--- src/rtl/pcm2pdm_mc_if.sv ---
// PCM-in / PDM-out signal bundle for pcm2pdm_mc; master drives samples and strobes, slave is the converter.
interface pcm2pdm_mc_if #(
  parameter int unsigned CHANNELS = 2,
  parameter int unsigned WIDTH    = 16
);
  logic                      audio_clk;
  logic                      pdm_clk;
  logic                      enable;
  logic                      mute;
  logic [CHANNELS*WIDTH-1:0] sample;
  logic                      clip_clear;
  logic [CHANNELS-1:0]       pdm;
  logic [CHANNELS-1:0]       clip;

  modport master (
    output audio_clk, pdm_clk, enable, mute, sample, clip_clear,
    input  pdm, clip
  );

  modport slave (
    input  audio_clk, pdm_clk, enable, mute, sample, clip_clear,
    output pdm, clip
  );
endinterface

--- src/rtl/pcm2pdm_mc.sv ---
// Multi-channel PCM-to-PDM converter: per-channel clamped sample latch feeding a 1st/2nd-order sigma-delta.
// Optional +/-1 LSB LFSR dither when PCM2PDM_DITHER_EN is defined.
module pcm2pdm_mc #(
  parameter int unsigned CHANNELS = 2,
  parameter int unsigned WIDTH    = 16,
  parameter int unsigned ORDER    = 2,
  parameter int unsigned GUARD    = 4,
  parameter int unsigned CLAMP    = 3 * (2 ** (WIDTH - 3))
) (
  input  logic          clk,
  input  logic          reset,
  pcm2pdm_mc_if.slave   bus
);

  localparam int unsigned IW = WIDTH + GUARD;
  localparam int unsigned SW = IW + 2;

  typedef logic signed [WIDTH-1:0] smp_t;
  typedef logic signed [IW-1:0]    int_t;
  typedef logic signed [SW-1:0]    ext_t;

  localparam smp_t CLAMP_POS = smp_t'(CLAMP);
  localparam smp_t CLAMP_NEG = -CLAMP_POS;
  localparam ext_t FB_POS    = ext_t'(1) << (WIDTH - 1);
  localparam ext_t FB_NEG    = -FB_POS;
  localparam int_t I_MAX     = {1'b0, {(IW-1){1'b1}}};
  localparam int_t I_MIN     = {1'b1, {(IW-1){1'b0}}};

  if ((ORDER != 1) && (ORDER != 2)) begin : g_order_chk
    $error("pcm2pdm_mc: ORDER must be 1 or 2");
  end

  // Widened sum back to integrator width, pinned at the signed rails.
  function automatic int_t sat(input ext_t v);
    if (v > ext_t'(I_MAX)) return I_MAX;
    if (v < ext_t'(I_MIN)) return I_MIN;
    return int_t'(v);
  endfunction

  smp_t                held_q [CHANNELS];
  smp_t                held_d [CHANNELS];
  int_t                a1_q   [CHANNELS];
  int_t                a1_d   [CHANNELS];
  int_t                a2_q   [CHANNELS];
  int_t                a2_d   [CHANNELS];
  logic [CHANNELS-1:0] pdm_q, pdm_d;
  logic [CHANNELS-1:0] clip_q, clip_d;

`ifdef PCM2PDM_DITHER_EN
  logic [15:0] lfsr_q, lfsr_d;
`endif

  smp_t slice;
  ext_t x;
  ext_t fb;
  int_t n1;
  int_t n2;

  always_comb begin
    held_d = held_q;
    a1_d   = a1_q;
    a2_d   = a2_q;
    pdm_d  = pdm_q;
    clip_d = bus.clip_clear ? '0 : clip_q;
    slice  = '0;
    x      = '0;
    fb     = '0;
    n1     = '0;
    n2     = '0;
`ifdef PCM2PDM_DITHER_EN
    lfsr_d = lfsr_q;
    if (bus.enable && bus.pdm_clk) begin
      lfsr_d = lfsr_q >> 1;
      if (lfsr_q[0]) lfsr_d = lfsr_d ^ 16'hB400;
    end
`endif
    for (int c = 0; c < int'(CHANNELS); c++) begin
      // Modulator step always reads the previously held sample.
      x = bus.mute ? '0 : ext_t'(held_q[c]);
`ifdef PCM2PDM_DITHER_EN
      if (!bus.mute) x = x + (lfsr_q[c] ? ext_t'(1) : -ext_t'(1));
`endif
      fb = pdm_q[c] ? FB_POS : FB_NEG;
      n1 = sat(ext_t'(a1_q[c]) + x - fb);
      n2 = sat(ext_t'(a2_q[c]) + ext_t'(n1) - fb);

      if (!bus.enable) begin
        a1_d[c]  = '0;
        a2_d[c]  = '0;
        pdm_d[c] = 1'b0;
      end else if (bus.pdm_clk) begin
        a1_d[c] = n1;
        if (ORDER == 1) begin
          a2_d[c]  = '0;
          pdm_d[c] = ~n1[IW-1];
        end else begin
          a2_d[c]  = n2;
          pdm_d[c] = ~n2[IW-1];
        end
      end

      // Latch with clamp; a clamp event overrides a same-cycle clear.
      if (bus.audio_clk) begin
        slice = smp_t'(bus.sample[c*WIDTH +: WIDTH]);
        if (slice > CLAMP_POS) begin
          held_d[c] = CLAMP_POS;
          clip_d[c] = 1'b1;
        end else if (slice < CLAMP_NEG) begin
          held_d[c] = CLAMP_NEG;
          clip_d[c] = 1'b1;
        end else begin
          held_d[c] = slice;
        end
      end
    end
  end

  always_ff @(posedge clk) begin
    if (reset) begin
      held_q <= '{default: '0};
      a1_q   <= '{default: '0};
      a2_q   <= '{default: '0};
      pdm_q  <= '0;
      clip_q <= '0;
`ifdef PCM2PDM_DITHER_EN
      lfsr_q <= 16'hACE1;
`endif
    end else begin
      held_q <= held_d;
      a1_q   <= a1_d;
      a2_q   <= a2_d;
      pdm_q  <= pdm_d;
      clip_q <= clip_d;
`ifdef PCM2PDM_DITHER_EN
      lfsr_q <= lfsr_d;
`endif
    end
  end

  assign bus.pdm  = pdm_q;
  assign bus.clip = clip_q;

endmodule

--- src/flat_wrapper.sv ---
// flat-port wrapper written by rule: the top's interface ports become plain ports
module pcm2pdm_mc_flat 
#(
  parameter int unsigned CHANNELS = 2,
  parameter int unsigned WIDTH    = 16,
  parameter int unsigned ORDER    = 2,
  parameter int unsigned GUARD    = 4,
  parameter int unsigned CLAMP    = 3 * (2 ** (WIDTH - 3))
)
  (clk, reset, bus_audio_clk, bus_pdm_clk, bus_enable, bus_mute, bus_sample, bus_clip_clear, bus_pdm, bus_clip);
  pcm2pdm_mc_if #(.CHANNELS(CHANNELS), .WIDTH(WIDTH)) bus_i ();
  input  logic clk;
  input  logic reset;
  input wire logic [$bits(bus_i.audio_clk)-1:0] bus_audio_clk;
  input wire logic [$bits(bus_i.pdm_clk)-1:0] bus_pdm_clk;
  input wire logic [$bits(bus_i.enable)-1:0] bus_enable;
  input wire logic [$bits(bus_i.mute)-1:0] bus_mute;
  input wire logic [$bits(bus_i.sample)-1:0] bus_sample;
  input wire logic [$bits(bus_i.clip_clear)-1:0] bus_clip_clear;
  output wire logic [$bits(bus_i.pdm)-1:0] bus_pdm;
  output wire logic [$bits(bus_i.clip)-1:0] bus_clip;
  assign bus_i.audio_clk = bus_audio_clk;
  assign bus_i.pdm_clk = bus_pdm_clk;
  assign bus_i.enable = bus_enable;
  assign bus_i.mute = bus_mute;
  assign bus_i.sample = bus_sample;
  assign bus_i.clip_clear = bus_clip_clear;
  assign bus_pdm = bus_i.pdm;
  assign bus_clip = bus_i.clip;
  pcm2pdm_mc #(.CHANNELS(CHANNELS), .WIDTH(WIDTH), .ORDER(ORDER), .GUARD(GUARD), .CLAMP(CLAMP)) u_core (.clk(clk), .reset(reset), .bus(bus_i));
endmodule
--- config.mk ---
export PLATFORM = ihp-sg13g2
export DESIGN_NAME = pcm2pdm_mc_flat
export DESIGN_NICKNAME = d
export VERILOG_FILES = /design/src/rtl/pcm2pdm_mc_if.sv /design/src/rtl/pcm2pdm_mc.sv /design/src/flat_wrapper.sv
export SDC_FILE = /design/constraint.sdc
export NUM_CORES = 1
export LEC_CHECK = 0
export BUFFER_PORTS_ARGS = -buffer_cell sg13g2_buf_2
export CAP_MARGIN = 40
export CORE_MARGIN = 20
export CORE_UTILIZATION = 55
export CTS_CLUSTER_DIAMETER = 30
export DETAILED_ROUTE_END_ITERATION = 8
export PLACE_DENSITY = 0.76
export SYNTH_ARGS = -nofsm -noshare
export SYNTH_HDL_FRONTEND = slang
export SYNTH_SLANG_ARGS = --single-unit
--- constraint.sdc ---
create_clock -name clk -period 3.9 [get_ports clk]
set_input_delay 0.585 -clock clk [delete_from_list [all_inputs] [get_ports clk]]
set_output_delay 0.585 -clock clk [all_outputs]
set_load 0.05 [all_outputs]
==> flow_summary.json, run 1 <==
{
  "crit_path_start_kind": "primary input",
  "cp_slowest_cell": "a221oi_1",
  "num_tap_cells": 0,
  "clk_path_buf_depth": 3,
  "powerDensity_nw_per_um2": 212,
  "p_total_mw": 6.94,
  "via_per_inst": 6.46,
  "synth_top_cell_area_share": 0.212,
  "critPathRequiredTime_ns": 4.14,
  "synth_compound_area_frac": 0.249,
  "syn_area_um2": 26800,
  "yosys.area_share.simple": 0.308,
  "cts_tree": "done",
  "cpPeakStageDelay_ns": 0.25,
  "yosysTopAreaCell": "dfrbpq_1",
  "power_leakage_nw": 1130,
  "numClockSinks": 116,
  "synth_cell_types": 42,
  "drc_errors": 0,
  "regArea_um2": 5680,
  "vias": 18600,
  "gp_congestion": 0.498,
  "violations": "max-fanout violations, negative setup slack",
  "drt_iter0_drc": 1674,
  "firstDrtPassIters": 5,
  "synth.area.mux_share": 0.0138,
  "coreArea_um2": 47500,
  "synth_area_per_cell_um2": 12.0,
  "worst_pin_slew_ns": 0.293,
  "final.period_utilization": 1.14,
  "rsz0062_at_grt": "true",
  "finalMaxSlewViolations": 0,
  "clk_pin_slew_ns": 0.03,
  "routed_wl_um": 68500,
  "cts-root-buf": "buf_8",
  "antenna_left": 0,
  "antenna_cells": 0,
  "fin_tns_setup_ns": -14.09,
  "irDropWorstVdd_mv": 7.15,
  "crit_fanout": 8,
  "grt_pass1_vias": 17100,
  "grt_max_degree": 17,
  "yosys_most_used_dff": "dfrbpq_1",
  "die_w_um": 261,
  "area_growth_pct": 22.3,
  "antenna_found_initial": 0,
  "fin_skew_ns": 0.0156,
  "hold_buffers": 0,
  "drv_cap": 0,
  "synth.most_common_cell": "o21ai_1",
  "overflow": 0,
  "cts_buffers": 49,
  "end_kind": "register",
  "fin_area_um2": 32700,
  "relSlewSlack": 0.883,
  "nFillCells": 2355,
  "post-dp-hpwl_um": 48900,
  "multiInputGateArea_um2": 17600,
  "drv_fanout": 1,
  "synth_comb_area_leader": "simple AND/OR/NAND/NOR gates",
  "hold_violations": 0,
  "dp_slack_ns": -0.696,
  "cp_data_arrival_time_ns": 4.69,
  "placed_cell_area_um2": 29300,
  "synth_seq_cells": 116,
  "portBuffers": 42,
  "grt_usage": 0.127,
  "io_pins": 43,
  "ys_top_cells_by_area": "dfrbpq_1, o21ai_1, a21oi_1",
  "final_nets": 2913,
  "yosys.area_share.xor_xnor": 0.0722,
  "syn_inst": 2224,
  "start_util": 0.564,
  "grt_pass1_wl_um": 107000,
  "crit_family": "simple AND/OR/NAND/NOR gates",
  "clock_latency_ns": 0.38,
  "drive_above_1_share": 0.120,
  "path_buf_inv": 8,
  "die_h_um": 261,
  "hold_class": "reg2reg",
  "fin_hold_ws_ns": 0.308,
  "max_clock_freq_mhz": 225,
  "die-area_um2": 67900,
  "ys_top_cells_by_count": "o21ai_1, nor2_1, a21oi_1",
  "fp-row-count": 57,
  "h-tree-depth": 5,
  "outcome": "finished with violations",
  "crit_type": "in2reg",
  "synth_warnings": 1,
  "yosysSeqAreaShare": 0.212,
  "fin_ws_ns": -0.545,
  "min_period_ns": 4.45,
  "setup-violations-final": 42,
  "wl_per_cell_um": 23.7
}
[path summary, 6_finish.rpt]
check	startpoint	end	slack, ns	cells after the start
setup reg to reg	u_core.a1_q[10]	u_core.a2_q[1]	-0.44	27
hold reg to reg	u_core.bus.clip[0]	u_core.bus.clip[0]	0.31	2
setup / recovery	bus_mute	u_core.a2_q[1]	-0.55	30
hold / removal	u_core.bus.clip[0]	u_core.bus.clip[0]	0.31	2
[flip-flops by register name (all words and copies together) (netlist names)]
signal / count
u_core.a1_q: 40
u_core.bus.pdm: 2
u_core.a2_q: 40
u_core.held_q: 32
u_core.bus.clip: 2
[cells in the final DEF (no fill, tap or decap), types with 37 or more instances in the layout]
cell type / n
a22oi_1: 63
o21ai_1: 230
a21oi_1: 178
tiehi: 116
a221oi_1: 75
buf_1: 621
a21o_1: 50
inv_1: 83
and2_1: 71
dfrbpq_1: 116
nor3_1: 71
buf_8: 60
nor2_1: 207
nand3_1: 90
xnor2_1: 104
nor2b_1: 47
nand2_1: 165
nand2b_1: 60
buf_2: 123
or2_1: 37
a21oi_2: 53
[report_power, final]
part	total (mW)	internal, mW	switching, mW
combinational	3.32	1.47	1.85
sequential	1.86	1.75	0.108
clock	1.76	1.22	0.535
[cells by family (layout without fill, tap and decap cells)]
family | count (synthesis) | count (layout)
mux | 18 | 18
other cells | 1 | 116
flops | 116 | 116
xor+xnor | 133 | 133
simple gates | 928 | 928
compound gates | 650 | 650
buf+inv | 378 | 923
[metrics by stage]
| step | utilization | std cells |
|---|---|---|
| after floorplan | - | 2339 |
| after global placement | 0.616 | 2659 |
| after detailed placement | 0.616 | 2659 |
| after CTS | 0.679 | 2852 |
| after global routing | 0.689 | 2884 |
| final | 0.689 | 2884 |
[final cells by class]
cell class / instances / share of cell area
timing repair buffer: 787 / 0.201
inverter: 75 / 0.0127
sequential: 116 / 0.174
clock buffer: 49 / 0.0460
clock inverter: 12 / 0.00200
multi-input combinational: 1729 / 0.539
tie: 116 / 0.0257
[what timing repair did]
item | 4_1_cts | 5_1_grt
resized for setup | 82 | 50
setup buffers | 136 | 45
cloned | 0 | 0
pin swaps | 97 | 84
setup endpoints to repair | 42 | 45
[worst reg2reg max path, delay by kind of cell, from the launching register on]
| family | cells | stage delay, ns |
|---|---|---|
| DFF | 1 | 0.24 |
| and+or+nand+nor | 13 | 2.00 |
| buffers and inverters | 5 | 0.58 |
| AOI/OAI and AO/OA | 9 | 1.40 |
[metal layers]
| layer | part of all wire | track usage | wire length [um] | vias up |
|---|---|---|---|---|
| Metal3 | 0.37 | 0.172 | 25600 | 1303 |
| Metal2 | 0.50 | 0.339 | 34000 | 8378 |
| Metal1 | - | - | - | 8918 |
| Metal5 | 0.0017 | 0 | 119 | - |
| Metal4 | 0.13 | 0.0180 | 8690 | 23 |
No activity file was read; power rests on OpenSTA's default activity.
==> run 2, diff against run 1 <==
PLACE_DENSITY = 0.83   (was 0.76)
==> flow_summary.json, run 2 (synthesis results as in run 1) <==
{
  "fin_area_um2": 34000,
  "firstDrtPassIters": 5,
  "final_nets": 3000,
  "cp_data_arrival_time_ns": 5.24,
  "vias": 21800,
  "final.period_utilization": 1.28,
  "cpPeakStageDelay_ns": 0.32,
  "fin_ws_ns": -1.08,
  "wl_per_cell_um": 30.3,
  "clock_latency_ns": 0.39,
  "fin_skew_ns": 0.0128,
  "grt_max_degree": 17,
  "hold_class": "reg2reg",
  "crit_type": "in2reg",
  "crit_path_start_kind": "primary input",
  "die-area_um2": 67900,
  "drv_cap": 0,
  "critPathRequiredTime_ns": 4.16,
  "grt_usage": 0.150,
  "top_regs": "u_core.a1_q x40, u_core.a2_q x40, u_core.held_q x32",
  "end_kind": "register",
  "start_util": 0.564,
  "violations": "max-fanout violations, negative setup slack",
  "setup-violations-final": 42,
  "gp_congestion": 0.515,
  "rsz0062_at_grt": "true",
  "routed_wl_um": 90000,
  "grt_pass1_wl_um": 124000,
  "powerDensity_nw_per_um2": 220,
  "portBuffers": 42,
  "drt_iter0_drc": 3063,
  "cp_slowest_cell": "a221oi_1",
  "cts-root-buf": "buf_8",
  "final_cell_mix": "buf_1, o21ai_1, nor2_1",
  "numClockSinks": 116,
  "power_leakage_nw": 1150,
  "dp_slack_ns": -0.791,
  "antenna_cells": 0,
  "io_pins": 43,
  "placed_cell_area_um2": 29400,
  "via_per_inst": 7.33,
  "crit_fanout": 8,
  "max_clock_freq_mhz": 201,
  "min_period_ns": 4.98,
  "die_w_um": 261,
  "mostFrequentLayoutCell": "buf_1",
  "multiInputGateArea_um2": 17500,
  "antenna_found_initial": 0,
  "clk_path_buf_depth": 3,
  "path_buf_inv": 14,
  "outcome": "finished with violations",
  "crit_family": "compound AO/OA/AOI/OAI gates",
  "clk_pin_slew_ns": 0.03,
  "drc_errors": 0,
  "relSlewSlack": 0.856,
  "grt_pass1_vias": 18400,
  "drv_fanout": 1,
  "die_h_um": 261,
  "area_growth_pct": 26.9,
  "nFillCells": 1943,
  "fin_hold_ws_ns": 0.330,
  "cts_tree": "done",
  "post-dp-hpwl_um": 50000,
  "hold_violations": 0,
  "regArea_um2": 5690,
  "irDropWorstVdd_mv": 5.66,
  "cts_buffers": 49,
  "overflow": 0,
  "drive_above_1_share": 0.123,
  "h-tree-depth": 5,
  "worst_pin_slew_ns": 0.361,
  "coreArea_um2": 47500,
  "finalMaxSlewViolations": 0,
  "antenna_left": 0,
  "num_tap_cells": 0,
  "fp-row-count": 57
}
## run 2: through the flow
step                       util  TNS (ns)  cells  power (mW)
after floorplan               -    -10.13   2339        3.99
after global placement    0.618    -22.93   2667        4.59
after detailed placement  0.618    -27.64   2667        4.74
after CTS                 0.693     -3.90   2912        6.77
after global routing      0.715    -44.04   2971        7.73
final                     0.715    -38.43   2971        7.47
## run 2: layer usage
layer	vias up	global-route usage	wire length, um	part of all wire
Metal4	154	0.0515	21400	0.24
Metal5	-	0	592	0.0066
Metal2	9631	0.399	37900	0.42
Metal3	2908	0.180	30100	0.33
Metal1	9088	-	-	-
## run 2: timing repair
| item | in CTS | in global routing |
|---|---|---|
| pin swaps | 75 | 130 |
| setup endpoints to repair | 42 | 42 |
| setup buffers | 189 | 81 |
| hold buffers | 0 | 0 |
| resized for setup | 93 | 94 |
## run 2: cell type report
| type | instances | area share |
|---|---|---|
| sequential | 116 | 0.168 |
| tie | 116 | 0.0248 |
| multi-input combinational | 1729 | 0.516 |
| timing repair buffer | 874 | 0.233 |
| clock buffer | 49 | 0.0443 |
| inverter | 75 | 0.0126 |
| clock inverter | 12 | 0.00192 |
## run 2: worst paths after layout
| path | startpoint | to | slack [ns] | cells past startpoint |
|---|---|---|---|---|
| setup reg to reg | u_core.held_q[20] | u_core.a2_q[25] | -1.00 | 32 |
| hold reg to reg | u_core.held_q[31] | u_core.held_q[31] | 0.33 | 2 |
| setup / recovery | bus_mute | u_core.a2_q[25] | -1.08 | 35 |
| hold / removal | u_core.held_q[31] | u_core.held_q[31] | 0.33 | 2 |
## run 2: report_power, final
group	switching, mW	total, mW	internal [mW]
combinational	2.17	3.80	1.63
clock	0.578	1.81	1.23
sequential	0.119	1.87	1.75
## run 2: tightest hold or removal path: stages, from the launching register on
cell and delay, ns:
dfrbpq_1 0.19, nand2_1 0.05, a21oi_1 0.06
==> run 3, diff against run 2 <==
CORE_MARGIN = unset   (was 20)
GPL_TIMING_DRIVEN = 0   (was unset)
==> flow_summary.json, run 3 (synthesis results as in run 1) <==
{
  "nFillCells": 1940,
  "drive_above_1_share": 0.159,
  "portBuffers": 39,
  "min_period_ns": 5.14,
  "io_pins": 43,
  "firstDrtPassIters": 5,
  "metal3_length_um": 32900,
  "grt_pass1_vias": 18300,
  "cts-root-buf": "buf_8",
  "fin_ws_ns": -1.24,
  "fin_area_um2": 35600,
  "multiInputGateArea_um2": 17600,
  "post-dp-hpwl_um": 55800,
  "top_regs": "u_core.a1_q x40, u_core.a2_q x40, u_core.held_q x32",
  "crit_type": "in2reg",
  "regArea_um2": 5680,
  "hold_class": "reg2reg",
  "antenna_left": 0,
  "grt_usage": 0.167,
  "drt_iter0_drc": 3213,
  "vias": 21300,
  "end_kind": "register",
  "cts_tree": "done",
  "grt_util_metal3": 0.226,
  "final_cell_mix": "buf_1, o21ai_1, nor2_1",
  "mostFrequentLayoutCell": "buf_1",
  "metal4WireLength_um": 17500,
  "area_growth_pct": 33.0,
  "crit_path_start_kind": "primary input",
  "grt.busiest_layer": "Metal2",
  "drc_errors": 0,
  "fp-row-count": 57,
  "overflow": 0,
  "hold_violations": 0,
  "grt_pass1_wl_um": 128000,
  "antenna_found_initial": 0,
  "outcome": "finished with violations",
  "grt_max_degree": 17,
  "critPathRequiredTime_ns": 4.14,
  "drv_cap": 0,
  "placed_cell_area_um2": 29100,
  "die_h_um": 256,
  "power_leakage_nw": 1060,
  "max_clock_freq_mhz": 195,
  "clock_latency_ns": 0.38,
  "crit_fanout": 8,
  "powerDensity_nw_per_um2": 216,
  "numClockSinks": 116,
  "h-tree-depth": 5,
  "via_per_inst": 7.08,
  "fin_skew_ns": 0.0101,
  "grtUsagemetal2": 0.427,
  "relSlewSlack": 0.845,
  "clk_pin_slew_ns": 0.03,
  "clk_path_buf_depth": 3,
  "die-area_um2": 65300,
  "drv_fanout": 1,
  "worst_pin_slew_ns": 0.388,
  "finalMaxSlewViolations": 0,
  "grt.metal4_usage": 0.0405,
  "num_tap_cells": 0,
  "cpPeakStageDelay_ns": 0.27,
  "setup-violations-final": 42,
  "final_cells": 3004,
  "final_nets": 3033,
  "coreArea_um2": 47400,
  "violations": "max-fanout violations, negative setup slack",
  "cts_buffers": 49,
  "rsz0062_at_grt": "true",
  "final.period_utilization": 1.32,
  "start_util": 0.565,
  "cp_slowest_cell": "nor4_2",
  "routed_wl_um": 89900,
  "drt-metal2-wl_um": 38600,
  "wl_per_cell_um": 29.9,
  "fin_util": 0.751,
  "die_w_um": 256,
  "irDropWorstVdd_mv": 7.31,
  "antenna_cells": 0,
  "dp_cells": 2515,
  "cp_common_cell": "buf_1",
  "gp_congestion": 0.496,
  "cp_data_arrival_time_ns": 5.38
}
run 3: cell count changes in the layout (fill, tap and decap cells not counted), moves of 4 or more:
cell and change:
buf_1 -75, a21oi_2 +10, buf_16 +17, buf_4 +78
dfrbpq_2 -4, buf_2 +5, a21oi_1 -10, buf_8 +8
dfrbpq_1 +4
run 3: per-stage QoR:
stage / setup TNS, ns / setup WS (ns) / hold slack, ns / power, mW
final: -46.87 / -1.24 / 0.320 / 7.70
after global routing: -52.43 / -1.38 / 0.333 / 7.98
after CTS: -25.25 / -0.692 / 0.315 / 7.09
after detailed placement: -113.06 / -2.71 / 0.307 / 4.68
after global placement: -29.24 / -0.851 / 0.291 / 4.47
after floorplan: -10.13 / -0.327 / 0.289 / 3.99
run 3: where the power goes:
part           switching (mW)  internal, mW
sequential             0.0304          1.75
clock                   0.550          1.22
combinational            2.27          1.88
total                    2.85          4.85
run 3: cell type report:
cell class                 instances  area share
multi-input combinational       1729       0.494
timing repair buffer             628       0.172
sequential                       116       0.160
buffer                           279      0.0948
clock buffer                      49      0.0423
tie                              116      0.0237
inverter                          75      0.0120
clock inverter                    12     0.00184
run 3: path summary, 6_finish.rpt:
kind                                          from  depth (start not counted)  slack, ns                  to
worst min register to register  u_core.bus.clip[0]                          2       0.32  u_core.bus.clip[0]
worst max register to register   u_core.held_q[20]                         45      -1.13     u_core.a2_q[34]
worst max-delay path                      bus_mute                         45      -1.24     u_core.a2_q[34]
worst min-delay path            u_core.bus.clip[0]                          2       0.32  u_core.bus.clip[0]
run 3: per-layer routing:
metal	part of all wire	vias up
Metal5	0.0090	-
Metal1	-	9157
Metal3	0.37	2609
Metal2	0.43	9380
Metal4	0.20	120
run 3: worst max-delay path: cells and delay by family:
kind,cells,cell delay (ns)
xor gates and xnor gates,1,0.11
AOI/OAI and AO/OA,9,1.21
and+or+nand+nor,11,1.37
buffers and inverters,24,2.08
run 3: what timing repair did:
item                       4_1_cts  5_1_grt
setup buffers                  378      133
cloned                           0        0
hold buffers                     0        0
pin swaps                      137      132
gates resized for setup        211       83
setup endpoints to repair       51       42
